<file path="src/rtl/uart_tx_periph.sv">
// Memory-mapped UART transmitter. A store to TXD queues a byte; bytes go out 8N1, LSB first.
// Latency: tx falls two clk edges after a TXD store into an empty FIFO; one frame is 10*CLKS_PER_BIT cycles.
// Backpressure: none on the bus. A store to a full FIFO is dropped and sets the sticky overflow flag.
//
// Ports:
//   clk       system clock, rising edge
//   reset     asynchronous, active-high
//   addr      CPU byte address (TXD 0x40000018 write-only, CON 0x40000020 read)
//   wdata     store data; only [7:0] is used
//   MemWrite  store strobe
//   MemRead   load strobe; a CON load also clears overflow
//   rdata     combinational load data: {28'b0, overflow, fifo_empty, fifo_full, busy}
//   tx        registered serial output, idle high
module uart_tx_periph #(
    parameter int CLKS_PER_BIT = 5208,
    parameter int FIFO_DEPTH   = 4
) (
    input  logic        clk,
    input  logic        reset,
    input  logic [31:0] addr,
    input  logic [31:0] wdata,
    input  logic        MemWrite,
    input  logic        MemRead,
    output logic [31:0] rdata,
    output logic        tx
);

    localparam logic [31:0] TXD_ADDR = 32'h4000_0018;
    localparam logic [31:0] CON_ADDR = 32'h4000_0020;
    localparam int CNT_W = (CLKS_PER_BIT > 1) ? $clog2(CLKS_PER_BIT) : 1;
    localparam int PTR_W = (FIFO_DEPTH > 1) ? $clog2(FIFO_DEPTH) : 1;
    localparam int OCC_W = $clog2(FIFO_DEPTH + 1);
    localparam logic [CNT_W-1:0] BAUD_LAST = CNT_W'(CLKS_PER_BIT - 1);
    localparam logic [OCC_W-1:0] OCC_FULL  = OCC_W'(FIFO_DEPTH);

    typedef enum logic [1:0] {IDLE, START, DATA, STOP} state_t;

    state_t           state_q, state_d;
    logic [CNT_W-1:0] baud_q, baud_d;
    logic [2:0]       bit_q, bit_d;
    logic [7:0]       shift_q, shift_d;
    logic             tx_q, tx_d;
    logic             ovf_q, ovf_d;
    logic [PTR_W-1:0] wr_ptr_q, wr_ptr_d, rd_ptr_q, rd_ptr_d;
    logic [OCC_W-1:0] count_q, count_d;
    logic [7:0]       mem_q [FIFO_DEPTH];

    logic wr_txd, rd_con, fifo_full, fifo_empty, busy, push, pop, baud_end;
    logic unused_wdata;

    assign unused_wdata = ^wdata[31:8];

    assign wr_txd     = MemWrite && (addr == TXD_ADDR);
    assign rd_con     = MemRead && (addr == CON_ADDR);
    assign fifo_full  = (count_q == OCC_FULL);
    assign fifo_empty = (count_q == '0);
    assign busy       = (state_q != IDLE);
    assign baud_end   = (baud_q == BAUD_LAST);

    // The FSM drains the head whenever it sits in IDLE; a store to a full FIFO
    // is still accepted in that cycle because the pop frees a slot.
    assign pop  = (state_q == IDLE) && !fifo_empty;
    assign push = wr_txd && (!fifo_full || pop);

    always_comb begin
        count_d  = count_q;
        wr_ptr_d = wr_ptr_q;
        rd_ptr_d = rd_ptr_q;
        if (push) wr_ptr_d = wr_ptr_q + 1'b1;
        if (pop)  rd_ptr_d = rd_ptr_q + 1'b1;
        if (push && !pop)      count_d = count_q + 1'b1;
        else if (pop && !push) count_d = count_q - 1'b1;
    end

    // A dropped store wins over a simultaneous CON load so the loss is never hidden.
    always_comb begin
        ovf_d = ovf_q;
        if (wr_txd && !push) ovf_d = 1'b1;
        else if (rd_con)     ovf_d = 1'b0;
    end

    always_comb begin
        state_d = state_q;
        baud_d  = baud_q;
        bit_d   = bit_q;
        shift_d = shift_q;
        case (state_q)
            IDLE: begin
                if (pop) begin
                    shift_d = mem_q[rd_ptr_q];
                    baud_d  = '0;
                    bit_d   = '0;
                    state_d = START;
                end
            end
            START: begin
                if (baud_end) begin
                    baud_d  = '0;
                    state_d = DATA;
                end else begin
                    baud_d = baud_q + 1'b1;
                end
            end
            DATA: begin
                if (baud_end) begin
                    baud_d = '0;
                    if (bit_q == 3'd7) begin
                        state_d = STOP;
                    end else begin
                        bit_d   = bit_q + 3'd1;
                        shift_d = {1'b0, shift_q[7:1]};
                    end
                end else begin
                    baud_d = baud_q + 1'b1;
                end
            end
            STOP: begin
                if (baud_end) begin
                    baud_d  = '0;
                    state_d = IDLE;
                end else begin
                    baud_d = baud_q + 1'b1;
                end
            end
            default: state_d = IDLE;
        endcase
    end

    // tx is computed from the next state so the registered line lines up
    // exactly with the state it belongs to.
    always_comb begin
        tx_d = 1'b1;
        if (state_d == START)     tx_d = 1'b0;
        else if (state_d == DATA) tx_d = shift_d[0];
    end

    always_ff @(posedge clk or posedge reset) begin
        if (reset) begin
            state_q  <= IDLE;
            baud_q   <= '0;
            bit_q    <= '0;
            shift_q  <= '0;
            tx_q     <= 1'b1;
            ovf_q    <= 1'b0;
            wr_ptr_q <= '0;
            rd_ptr_q <= '0;
            count_q  <= '0;
        end else begin
            state_q  <= state_d;
            baud_q   <= baud_d;
            bit_q    <= bit_d;
            shift_q  <= shift_d;
            tx_q     <= tx_d;
            ovf_q    <= ovf_d;
            wr_ptr_q <= wr_ptr_d;
            rd_ptr_q <= rd_ptr_d;
            count_q  <= count_d;
        end
    end

    // Storage needs no reset: occupancy, not contents, decides what is valid.
    always_ff @(posedge clk) begin
        if (push && !reset) mem_q[wr_ptr_q] <= wdata[7:0];
    end

    always_comb begin
        rdata = '0;
        if (rd_con) rdata = {28'b0, ovf_q, fifo_empty, fifo_full, busy};
    end

    assign tx = tx_q;

endmodule

</file>
<file path="config.mk">
export PLATFORM = asap7
export DESIGN_NAME = uart_tx_periph
export DESIGN_NICKNAME = d
export VERILOG_FILES = /design/src/rtl/uart_tx_periph.sv
export SDC_FILE = /design/constraint.sdc
export NUM_CORES = 1
export LEC_CHECK = 0
export ABC_AREA = 1
export BUFFER_PORTS_ARGS = -buffer_cell BUFx2_ASAP7_75t_R
export CAP_MARGIN = 20
export CORE_MARGIN = 0.75
export CORE_UTILIZATION = 50
export CORNER = TC
export CTS_BUF_LIST = BUFx16f_ASAP7_75t_R
export DETAILED_ROUTE_END_ITERATION = 12
export PLACE_DENSITY = 0.75
export SETUP_SLACK_MARGIN = 20.0
export SYNTH_ARGS = -nofsm -noshare
export SYNTH_HDL_FRONTEND = slang
export SYNTH_SLANG_ARGS = --single-unit
</file>
<file path="constraint.sdc">
# times in ps, capacitances in fF
create_clock -name clk -period 770 [get_ports clk]
set_input_delay 115.5 -clock clk [delete_from_list [all_inputs] [get_ports clk]]
set_output_delay 115.5 -clock clk [all_outputs]
set_load 1 [all_outputs]
</file>
<file path="asap7_excerpts/config.mk">
# From asap7/config.mk (excerpt)
# A value set with ?= is a default, which the design's own settings replace.
export DONT_USE_CELLS          = *x1p*_ASAP7* *xp*_ASAP7*
export DONT_USE_CELLS          += SDF* ICG*
export PLACE_DENSITY ?= 0.60
export MIN_ROUTING_LAYER       ?= M2
export MIN_CLK_ROUTING_LAYER   ?= M4
export MAX_ROUTING_LAYER       ?= M7
</file>
<file path="asap7_excerpts/tech.lef">
# From asap7/lef/asap7_tech_1x_201209.lef (excerpt)
LAYER M2
  TYPE ROUTING ;
  DIRECTION HORIZONTAL ;
  WIDTH 0.018 ;
  PITCH 0.045 0.036 ;
END M2
LAYER M3
  TYPE ROUTING ;
  DIRECTION VERTICAL ;
  PITCH 0.036 ;
  WIDTH 0.018 ;
END M3
LAYER M4
  TYPE ROUTING ;
  DIRECTION HORIZONTAL ;
  PITCH 0.048 ;
  WIDTH 0.024 ;
END M4
LAYER M5
  TYPE ROUTING ;
  DIRECTION VERTICAL ;
  PITCH 0.048 ;
  WIDTH 0.024 ;
END M5
LAYER M6
  TYPE ROUTING ;
  DIRECTION HORIZONTAL ;
  PITCH 0.064 ;
  WIDTH 0.032 ;
END M6
LAYER M7
  TYPE ROUTING ;
  DIRECTION VERTICAL ;
  PITCH 0.064 ;
  WIDTH 0.032 ;
  TYPE ROUTING ;
  DIRECTION VERTICAL ;
END M7
# From asap7/lef/asap7sc7p5t_28_R_1x_220121a.lef (excerpt)
SITE asap7sc7p5t
  CLASS CORE ;
  SIZE 0.054 BY 0.270 ;
END asap7sc7p5t
</file>
<file path="asap7_excerpts/setRC.tcl">
# From asap7/setRC.tcl (excerpt)
# Resistance in kohm and capacitance in fF, per um of wire. Final timing uses extracted values instead.
set_layer_rc -layer M2 -resistance 4.62311E-02 -capacitance 1.84542E-01
set_layer_rc -layer M3 -resistance 3.63251E-02 -capacitance 1.53955E-01
set_layer_rc -layer M4 -resistance 2.03083E-02 -capacitance 1.89434E-01
set_layer_rc -layer M5 -resistance 1.93005E-02 -capacitance 1.71593E-01
set_layer_rc -layer M6 -resistance 1.18619E-02 -capacitance 1.76146E-01
set_layer_rc -layer M7 -resistance 1.25311E-02 -capacitance 1.47030E-01
set_wire_rc -signal -resistance 3.23151E-02 -capacitance 1.73323E-01
set_wire_rc -clock -resistance 5.13971E-02 -capacitance 1.44549E-01
</file>
<file path="asap7_excerpts/cells.lib">
/* Parts of the Liberty data used for synthesis and timing (excerpt, values as in the source). It
   holds, for a selection of cell families, the type with the most total area after synthesis (run
   1). Some cells of the worst setup path after layout (run 1) are included. Delay tables are given
   for some arcs of that path, cut to the rows and columns near its slews and loads. Further tables
   are examples, with their first few index points only. Units and nominal conditions, the same in
   each file, are given once. Everything else is left out. */
/* asap7/lib/NLDM/asap7sc7p5t_AO_RVT_TT_nldm_211120.lib.gz */
library (asap7sc7p5t_AO_RVT_TT_nldm_211120) {
  delay_model : table_lookup;
  capacitive_load_unit (1,ff);
  leakage_power_unit : "1pW";
  time_unit : "1ps";
  voltage_unit : "1V";
  nom_temperature : 25;
  nom_voltage : 0.7;
  operating_conditions (PVT_0P7V_25C) {
    process : 1;
    temperature : 25;
    voltage : 0.7;
  }
  cell (AO21x1_ASAP7_75t_R) {
    area : 0.08748;
    leakage_power () {
      value : 121.333;
    }
    pin (Y) {
      direction : output;
      function : "(A1 * A2) + (B)";
      max_capacitance : 46.08;
    }
    pin (A1) {
      direction : input;
      capacitance : 0.556025;
      rise_capacitance : 0.556025;
      fall_capacitance : 0.547479;
    }
    pin (A2) {
      direction : input;
      capacitance : 0.57002;
      rise_capacitance : 0.57002;
      fall_capacitance : 0.56961;
    }
    pin (B) {
      direction : input;
      capacitance : 0.570737;
      rise_capacitance : 0.56451;
      fall_capacitance : 0.570737;
    }
  }
}
/* asap7/lib/NLDM/asap7sc7p5t_INVBUF_RVT_TT_nldm_220122.lib.gz */
library (asap7sc7p5t_INVBUF_RVT_TT_nldm_211120) {
  lu_table_template (delay_template_7x7_x1) {
    variable_1 : input_net_transition;
    variable_2 : total_output_net_capacitance;
  }
  cell (BUFx2_ASAP7_75t_R) {
    area : 0.0729;
    leakage_power () {
      value : 136.426;
    }
    pin (Y) {
      direction : output;
      function : "A";
      max_capacitance : 92.16;
      timing () {
        related_pin : "A";
        timing_sense : positive_unate;
        timing_type : combinational;
        cell_rise (delay_template_7x7_x1) {
          index_1 ("5, 10");
          index_2 ("1.44, 2.88");
          values ( \
            "17.1391, 20.4947", \
            "18.9382, 22.2233" \
          );
        }
      }
    }
    pin (A) {
      direction : input;
      capacitance : 0.534279;
      rise_capacitance : 0.534279;
      fall_capacitance : 0.53423;
    }
  }
}
/* asap7/lib/NLDM/asap7sc7p5t_SEQ_RVT_TT_nldm_220123.lib */
library (asap7sc7p5t_SEQ_RVT_TT_nldm_220123) {
  power_lut_template (passive_power_template_7x1) {
    variable_1 : input_transition_time;
  }
  cell (DFFASRHQNx1_ASAP7_75t_R) {
    area : 0.37908;
    leakage_power () {
      value : 288.555;
    }
    pin (QN) {
      direction : output;
      function : "IQN";
      max_capacitance : 46.08;
    }
    pin (CLK) {
      direction : input;
      capacitance : 0.462899;
      rise_capacitance : 0.462899;
      fall_capacitance : 0.461096;
      internal_power () {
        when : "(!D * !RESETN * !SETN * !QN)";
        rise_power (passive_power_template_7x1) {
          index_1 ("5, 10");
          values ( \
            "0.267014, 0.264108" \
          );
        }
      }
    }
    pin (D) {
      direction : input;
      capacitance : 0.561679;
      rise_capacitance : 0.561679;
      fall_capacitance : 0.558755;
    }
    pin (RESETN) {
      direction : input;
      capacitance : 0.73979;
      rise_capacitance : 0.73979;
      fall_capacitance : 0.737324;
    }
    pin (SETN) {
      direction : input;
      capacitance : 1.07945;
      rise_capacitance : 1.07724;
      fall_capacitance : 1.07945;
    }
    ff (IQN,IQNN) {
      clear : "!SETN";
      clocked_on : "CLK";
      next_state : "!D";
      preset : "!RESETN";
    }
  }
}
/* asap7/lib/NLDM/asap7sc7p5t_SIMPLE_RVT_TT_nldm_211120.lib.gz */
library (asap7sc7p5t_SIMPLE_RVT_TT_nldm_211120) {
  lu_table_template (delay_template_7x7_x1) {
    variable_1 : input_net_transition;
    variable_2 : total_output_net_capacitance;
  }
  cell (AND4x1_ASAP7_75t_R) {
    area : 0.10206;
    pin (Y) {
      direction : output;
      function : "(A * B * C * D)";
      max_capacitance : 46.08;
      timing () {
        related_pin : "A";
        timing_sense : positive_unate;
        timing_type : combinational;
        cell_rise (delay_template_7x7_x1) {
          index_1 ("20, 40");
          index_2 ("1.44, 2.88, 5.76, 11.52");
          values ( \
            "34.3027, 41.2806, 53.5437, 76.6847", \
            "39.5415, 46.5247, 58.8428, 82.0134" \
          );
        }
      }
    }
    pin (A) {
      direction : input;
      capacitance : 0.59462;
      rise_capacitance : 0.593463;
      fall_capacitance : 0.59462;
    }
    pin (B) {
      direction : input;
      capacitance : 0.552521;
      rise_capacitance : 0.552521;
      fall_capacitance : 0.541169;
    }
    pin (C) {
      direction : input;
      capacitance : 0.549304;
      rise_capacitance : 0.549304;
      fall_capacitance : 0.53609;
    }
    pin (D) {
      direction : input;
      capacitance : 0.567779;
      rise_capacitance : 0.567779;
      fall_capacitance : 0.554802;
    }
  }
  cell (NAND3x1_ASAP7_75t_R) {
    area : 0.16038;
    leakage_power () {
      value : 116.986;
    }
    pin (Y) {
      direction : output;
      function : "(!A) + (!B) + (!C)";
      max_capacitance : 46.08;
      timing () {
        related_pin : "A";
        timing_sense : negative_unate;
        timing_type : combinational;
        cell_fall (delay_template_7x7_x1) {
          index_1 ("10, 20");
          index_2 ("0.72, 1.44");
          values ( \
            "8.51117, 10.5822", \
            "10.548, 13.2876" \
          );
        }
      }
    }
    pin (A) {
      direction : input;
      capacitance : 1.29358;
      rise_capacitance : 1.29249;
      fall_capacitance : 1.29358;
    }
    pin (B) {
      direction : input;
      capacitance : 1.26033;
      rise_capacitance : 1.26033;
      fall_capacitance : 1.20717;
    }
    pin (C) {
      direction : input;
      capacitance : 1.208;
      rise_capacitance : 1.208;
      fall_capacitance : 1.14982;
    }
  }
  cell (NOR2x1_ASAP7_75t_R) {
    area : 0.08748;
    pin (Y) {
      direction : output;
      function : "(!A * !B)";
      max_capacitance : 46.08;
      timing () {
        related_pin : "A";
        timing_sense : negative_unate;
        timing_type : combinational;
        cell_rise (delay_template_7x7_x1) {
          index_1 ("5, 10");
          index_2 ("1.44, 2.88, 5.76");
          values ( \
            "12.3667, 18.0219, 29.2492", \
            "13.9278, 19.6124, 30.8605" \
          );
        }
      }
    }
    pin (A) {
      direction : input;
      capacitance : 1.00136;
      rise_capacitance : 0.963743;
      fall_capacitance : 1.00136;
    }
    pin (B) {
      direction : input;
      capacitance : 1.01718;
      rise_capacitance : 1.01718;
      fall_capacitance : 1.01471;
    }
  }
}
</file>
* Cells and area after synthesis (run 1), for the excerpt's cell types
Instances and area:
- DFFASRHQNx1 | count 35, total area 13.268 µm²
- AO21x1 | count 74, total area 6.474 µm²
- NAND3x1 | count 35, total area 5.613 µm²
- BUFx2 | count 45, total area 3.280 µm²
- NOR2x1 | count 30, total area 2.624 µm²
- AND4x1 | count 3, total area 0.306 µm²
- types not in the excerpt (28) | count 236, total area 28.285 µm²
- total | count 458, total area 59.851 µm²

* Slew, load and delay along the final worst setup path (run 1)
Extracted parasitics: loads include the wires, and delays are computed at the effective capacitance, not at the whole load.
Start of the path: path type input to output, input arrival 115.5 ps
Arcs:
- BUFx2 | pins A -> Y, edge in and out fall -> fall, input wire delay 0.0 ps, slew at the input 0.1 ps, fanout 1, load 1.04 fF, cell delay 16.0 ps
- NOR2x1 | pins A -> Y, edge in and out fall -> rise, input wire delay 0.1 ps, slew at the input 8.2 ps, fanout 1, load 1.45 fF, cell delay 13.3 ps
- NAND3x1 | pins A -> Y, edge in and out rise -> fall, input wire delay 0.1 ps, slew at the input 17.2 ps, fanout 1, load 1.10 fF, cell delay 11.3 ps
- NOR2x1 | pins B -> Y, edge in and out fall -> rise, input wire delay 0.1 ps, slew at the input 14.1 ps, fanout 1, load 1.12 fF, cell delay 12.5 ps
- NAND2x1 | pins B -> Y, edge in and out rise -> fall, input wire delay 0.1 ps, slew at the input 15.5 ps, fanout 2, load 2.92 fF, cell delay 16.2 ps
- INVx1 | pins A -> Y, edge in and out fall -> rise, input wire delay 0.3 ps, slew at the input 22.9 ps, fanout 2, load 1.86 fF, cell delay 17.8 ps
- AND4x1 | pins A -> Y, edge in and out rise -> rise, input wire delay 0.1 ps, slew at the input 22.1 ps, fanout 5, load 3.55 fF, cell delay 44.6 ps
- AND2x2 | pins B -> Y, edge in and out rise -> rise, input wire delay 0.3 ps, slew at the input 39.9 ps, fanout 1, load 0.70 fF, cell delay 27.3 ps
- BUFx2 | pins A -> Y, edge in and out rise -> rise, input wire delay 0.1 ps, slew at the input 9.4 ps, fanout 1, load 1.16 fF, cell delay 18.1 ps
End of the path: data arrival time 293.8 ps, required time 654.5 ps, slack 360.7 ps

==> flow_metrics.tcl, run 1 <==
set metrics [dict create \
    outcome "complete, no violations" \
    avgSynthCellArea_um2 0.131 \
    syn_inst 458 \
    grt_first_pass_wirelength_um 1640 \
    clk_pin_slew_ps 10 \
    dr.first_iter.drc_count 81 \
    port_buffers 48 \
    crit-reg2reg-launch "state_q[0]" \
    cts_root_buf "BUFx16f" \
    grt-ovfl-total 0 \
    diodes 0 \
    hold_end "shift_q[7]" \
    holdPathStages 1 \
    p_seq_share_pct 36.2 \
    arrival_ps 294 \
    setup_ws_ps 361 \
    globalRoutem4Util_pct 2.32 \
    yosysSeqAreaShare_pct 37.8 \
    drt.antenna.violating_nets 0 \
    grt_use_m2_pct 17.8 \
    grtUsagem3_pct 16.9 \
    critical_path_class "in2out" \
    finalCriticalPeriod_ps 409 \
    async_reset_ff_share_pct 52.2 \
    endpoint_kind "primary output" \
    num_vias 3861 \
    slew_violations 0 \
    rsz0062_at_grt "no" \
    grt_use_total_pct 8.16 \
    cts_tree "done" \
    dr.pass1.iters 3 \
    numCtsBuffers 9 \
    rows 40 \
    die_area_um2 155 \
    setup-tns-final_ps 0 \
    synthFlopType "DFFASRHQNx1" \
    r2r-end "mem_q[0][4]" \
    synth.top_cells.by_area "DFFASRHQNx1, DFFHQNx1, AO21x1, NAND3x1, NAND2x1" \
    area_growth_pct 14.1 \
    grt-busiest-layer "M2" \
    vias_per_cell 6.29 \
    routed_wl_um 983 \
    grt_max_degree 65 \
    max_stage_delay_ps 45 \
    powerDensity_nw_per_um2 3500 \
    synth-seq-cells 67 \
    gp_congestion 0.549 \
    cp.required_ps 655 \
    die_w_um 12.4 \
    setup_viol 0 \
    fmax_ghz 2.44 \
    layout-drive-gt1-share_pct 21.7 \
    period_share_pct 53.2 \
    routedWlPerCell_um 1.60 \
    p_leak_nw 58.9 \
    holdBufCountCts 0 \
    clk_latency_ps 48 \
    clkPwrFrac_pct 59.3 \
    cts_setup_buffers 0 \
    p_comb_share_pct 4.5 \
    core_um2 118 \
    crit_path_cell_trace "BUFx2, NOR2x1, NAND3x1, NOR2x1, NAND2x1, INVx1, AND4x1, AND2x2, BUFx2" \
    crit_family "simple AND/OR/NAND/NOR gates" \
    dp_slack_ps 335 \
    cts_resized 0 \
    fin_skew_ps 4.13 \
    holdCritStartpoint "shift_q[7]" \
    nNetsFinal 598 \
    ir_drop_mv 1.90 \
    finalHoldViolCount 0 \
    ys_types 34 \
    yosysTopAreaCell "DFFASRHQNx1" \
    die_h_um 12.4 \
    hpwlAfterDp_um 705 \
    holdCritPathClass "reg2reg" \
    drc 0 \
    crit_fanout 5 \
    switching_share_pct 23.8 \
    drv_cap 0 \
    tightest_slew_ps 245 \
    switchingPower_mw 0.0569 \
    crit_buf_inv 3 \
    cts.sinks 67 \
    internal_power_mw 0.182 \
    clockBufferDepth 2 \
    ys_warn_count 1 \
    cp_slowest_cell "AND4x1" \
    mappedNetlistArea_um2 59.9 \
    rrSetupSlack_ps 372 \
    initial_utilization_pct 50.8 \
    synth_top_cell_area_share_pct 22.2 \
    r2r_cells 9 \
    ios 101 \
    h-tree-depth 3 \
    fillers 651 \
    max-slew-margin-rel_pct 23.3 \
    grt_pass1_vias 3858 \
    worst_setup_path_start_kind "input port" \
]
logic make-up (layout without fill, tap and decap cells):
group,after synthesis,after routing,share of synthesized area [%]
xor+xnor,8,8,2.14
other cells,2,63,0.146
simple gates,167,167,30.4
compound gates,116,116,19.0
buf+inv,97,112,10.3
fa+ha+maj,1,1,0.341
flops,67,67,37.8
sequential cells by signal, indices dropped and copies added, names as in the netlist:
signal    flops
mem_q        32
baud_q       13
shift_q       8
bit_q         3
count_q       3
rd_ptr_q      2
state_q       2
wr_ptr_q      2
ovf_q         1
tx            1
cell usage in the layout (no fill, tap or decap), drive strengths merged, types with 7 or more instances in the layout:
cell / netlist / routed
NAND3: 36 / 36
XOR2: 8 / 8
DFFHQN: 32 / 32
AO21: 74 / 74
TIELO: 1 / 28
AND2: 18 / 18
TIEHI: 1 / 35
NAND2: 60 / 60
OAI21: 14 / 14
DFFASRHQN: 35 / 35
INV: 46 / 51
AND3: 7 / 7
NOR2: 34 / 34
BUF: 51 / 60
OA21: 11 / 11
final cells by class:
class	instances	area, um^2	area share [%]
clock buffer	10	3.21	4.70
clock inverter	6	0.671	0.982
inverter	46	2.07	3.03
multi-input combinational	292	31.0	45.4
sequential	67	22.6	33.1
tap	80	2.33	3.42
tie	63	2.76	4.03
timing repair buffer	50	3.67	5.38
per-layer routing:
layer  up-vias  routed length (um)  share of wire (%)
M6           0                   0                  0
M7           -                   0                  0
M1        1544                   -                  -
M3         189                 506                 51
M5           0                  42                4.3
M2        2063                 373                 38
M4          65                  61                6.2
cells in the mapped netlist (all sizes together), types with 7 or more instances:
cell type and count:
INV 46, AND3 7, OAI21 14, DFFHQN 32, AO21 74, NAND2 60
XOR2 8, OA21 11, AND2 18, NAND3 36, NOR2 34, DFFASRHQN 35
BUF 51
stage by stage:
step | cell area [um^2] | power, mW | hold WS [ps] | utilization [%] | std cells
6_report | 68.3 | 0.239 | 57.4 | 58.0 | 614
5_1_grt | 68.3 | 0.244 | 59.8 | 58.0 | 614
4_1_cts | 68.3 | 0.240 | 57.5 | 58.0 | 614
3_5_place_dp | 64.4 | 0.0991 | 57.7 | 54.7 | 598
3_3_place_gp | 64.4 | 0.0989 | 57.1 | 54.7 | 598
2_1_floorplan | 62.5 | 0.0973 | 54.0 | - | 519
how the worst max path moves through the flow:
stage	start	endpoint	slack, ps	cells past startpoint
6_report	addr[19]	rdata[3]	361	9
5_1_grt	addr[19]	rdata[3]	353	9
4_1_cts	addr[19]	rdata[3]	360	9
3_5_place_dp	addr[14]	mem_q[0][2]	335	11
3_3_place_gp	addr[14]	mem_q[2][2]	340	11
2_1_floorplan	addr[19]	rdata[0]	406	7
power by group through the flow:
stage                     Combinational [mW]  Sequential [mW]  Clock (mW)
final                                 0.0107           0.0866       0.142
after global routing                  0.0114           0.0865       0.146
after CTS                             0.0106           0.0867       0.143
after detailed placement              0.0106           0.0885           0
after global placement                0.0104           0.0885           0
after floorplan                      0.00875           0.0885           0
No activity file was read; power rests on OpenSTA's default activity.
==> inputs of run 2 (changes only) <==
Settings changed: PLACE_DENSITY 0.75 to 0.78.
Clock period 770 ps to 370 ps, I/O delays scaled along.
==> run 2 against run 1 <==
  * Clock-buffer cell count stayed put
  * Core utilization up 0.32 points
  * Wire length shrank 1.0%
  * Register-to-register slack lost 330 ps
  * Final area is 0.55% higher
  * Power increased by 110%
  * Critical path type is now reg2reg
  * Largest power group unchanged
==> flow_metrics.tcl, run 2 (synthesized netlist as in run 1, its figures left out) <==
set metrics [dict create \
    crit_fanout 10 \
    die_area_um2 155 \
    finalHoldViolCount 0 \
    numCtsBuffers 9 \
    setup-tns-final_ps 0 \
    ir_drop_mv 4.01 \
    crit_buf_inv 2 \
    reg_top3 "mem_q (32), baud_q (13), shift_q (8)" \
    layout-drive-gt1-share_pct 22.4 \
    routedWlPerCell_um 1.57 \
    ios 101 \
    cts_root_buf "BUFx16f" \
    layout_commonest_cell "AO21x1" \
    hpwlAfterDp_um 716 \
    finalCriticalPeriod_ps 332 \
    slew_violations 0 \
    gp_congestion 0.558 \
    fmax_ghz 3.01 \
    grt_pass1_vias 3942 \
    drv_cap 0 \
    vias_per_cell 6.30 \
    outcome "complete, no violations" \
    diodes 0 \
    num_vias 3899 \
    grt_max_degree 50 \
    clockBufferDepth 2 \
    drc 0 \
    cts_tree "done" \
    cp_slowest_cell "DFFASRHQNx1" \
    die_h_um 12.4 \
    dr.pass1.iters 4 \
    cts_resized 0 \
    core_um2 118 \
    area_growth_pct 14.8 \
    largest_reg_flops 32 \
    crit_family "simple AND/OR/NAND/NOR gates" \
    routed_wl_um 973 \
    initial_utilization_pct 50.8 \
    tightest_slew_ps 166 \
    h-tree-depth 3 \
    worst_setup_path_start_kind "flop" \
    drt.antenna.violating_nets 0 \
    clk_latency_ps 48 \
    rsz0062_at_grt "no" \
    rows 40 \
    grt-ovfl-total 0 \
    setup_viol 0 \
    grt_use_total_pct 8.26 \
    port_buffers 48 \
    final_cell_mix "AO21x1, NAND2x1, BUFx2" \
    nNetsFinal 603 \
    max_stage_delay_ps 73 \
    arrival_ps 360 \
    holdCritPathClass "in2async" \
    cp.required_ps 398 \
    critical_path_class "reg2reg" \
    fin_area_um2 68.7 \
    crit_path_cell_trace "AND2x4, INVx3, AND2x2, INVx2, NAND3x1, FAx1, NAND2x1, OAI21x1, XOR2x2" \
    powerDensity_nw_per_um2 7260 \
    endpoint_kind "flop" \
    top_register "mem_q" \
    max-slew-margin-rel_pct 48.1 \
    dr.first_iter.drc_count 93 \
    cts.sinks 67 \
    p_leak_nw 60.4 \
    die_w_um 12.4 \
    clk_pin_slew_ps 11 \
    dpl_cell_area_um2 64.9 \
    fin_skew_ps 3.37 \
    grt_first_pass_wirelength_um 1650 \
    period_share_pct 89.8 \
]
## run 2: changes by cell type in the layout (fill, tap and decap cells not counted)
cell	change
BUFx10	+1
INVx2	-1
BUFx3	+4
CKINVDCx5p33	-1
INVx5	+2
## run 2: per-layer routing
metal / up-vias / part of all wire, % / GRT usage (%) / wire length (um)
M7: - / 0 / 0 / 0
M3: 187 / 51 / 17.4 / 501
M5: 0 / 5.9 / 4.17 / 57
M1: 1554 / - / - / -
M6: 0 / 0 / 0 / 0
M2: 2087 / 36 / 16.5 / 346
M4: 71 / 6.8 / 2.45 / 66
## run 2: where the power goes
group / switching [mW] / total [mW] / internal [mW]
registers: 0.000000000551 / 0.180 / 0.180
clock network: 0.104 / 0.296 / 0.192
logic: 0.0144 / 0.0222 / 0.00768
## run 2: repair_timing
| action | 4_1_cts | 5_1_grt |
|---|---|---|
| hold endpoints to repair | 0 | 0 |
| endpoints found under the setup margin | 0 | 1 |
| hold buffers | 0 | 0 |
| setup buffers | 0 | 1 |
## run 2: area by class of cell
class / instances / area (um^2)
Fill cell: 615 / 49.1
Tie cell: 63 / 2.76
Multi-Input combinational cell: 292 / 31.0
Inverter: 46 / 2.07
Tap cell: 80 / 2.33
Clock inverter: 6 / 0.496
Timing Repair Buffer: 55 / 4.23
Sequential cell: 67 / 22.6
Clock buffer: 10 / 3.21
## run 2: path summary, 6_finish.rpt
kind / slack (ps) / startpoint / end / depth (start not counted)
max: 38 / state_q[0] / count_q[2] / 9
min: 33 / reset / state_q[1] / 2
max reg2reg: 38 / state_q[0] / count_q[2] / 9
min reg2reg: 56 / shift_q[7] / shift_q[7] / 1
max in group asynchronous: 247 / reset / bit_q[0] / 3
min in group clk: 45 / wdata[1] / mem_q[0][1] / 3
## run 2: worst register-to-register path, delay by kind of cell, from the launching register on
kind	cells	stage delay (ps)
fa+ha+maj	1	34
buf+inv	2	33
simple gates	4	124
flops	1	73
xor+xnor	1	35
compound gates	1	15
## run 2: metrics by stage
stage	util (%)	hold WS [ps]	power (mW)	setup slack, ps	instances
2_1_floorplan	-	54.0	0.202	55.1	519
3_3_place_gp	55.1	57.2	0.206	44.0	602
3_5_place_dp	55.1	56.3	0.206	34.8	602
4_1_cts	58.2	33.5	0.500	31.3	618
5_1_grt	58.3	34.4	0.509	25.0	619
6_report	58.3	33.0	0.498	37.7	619
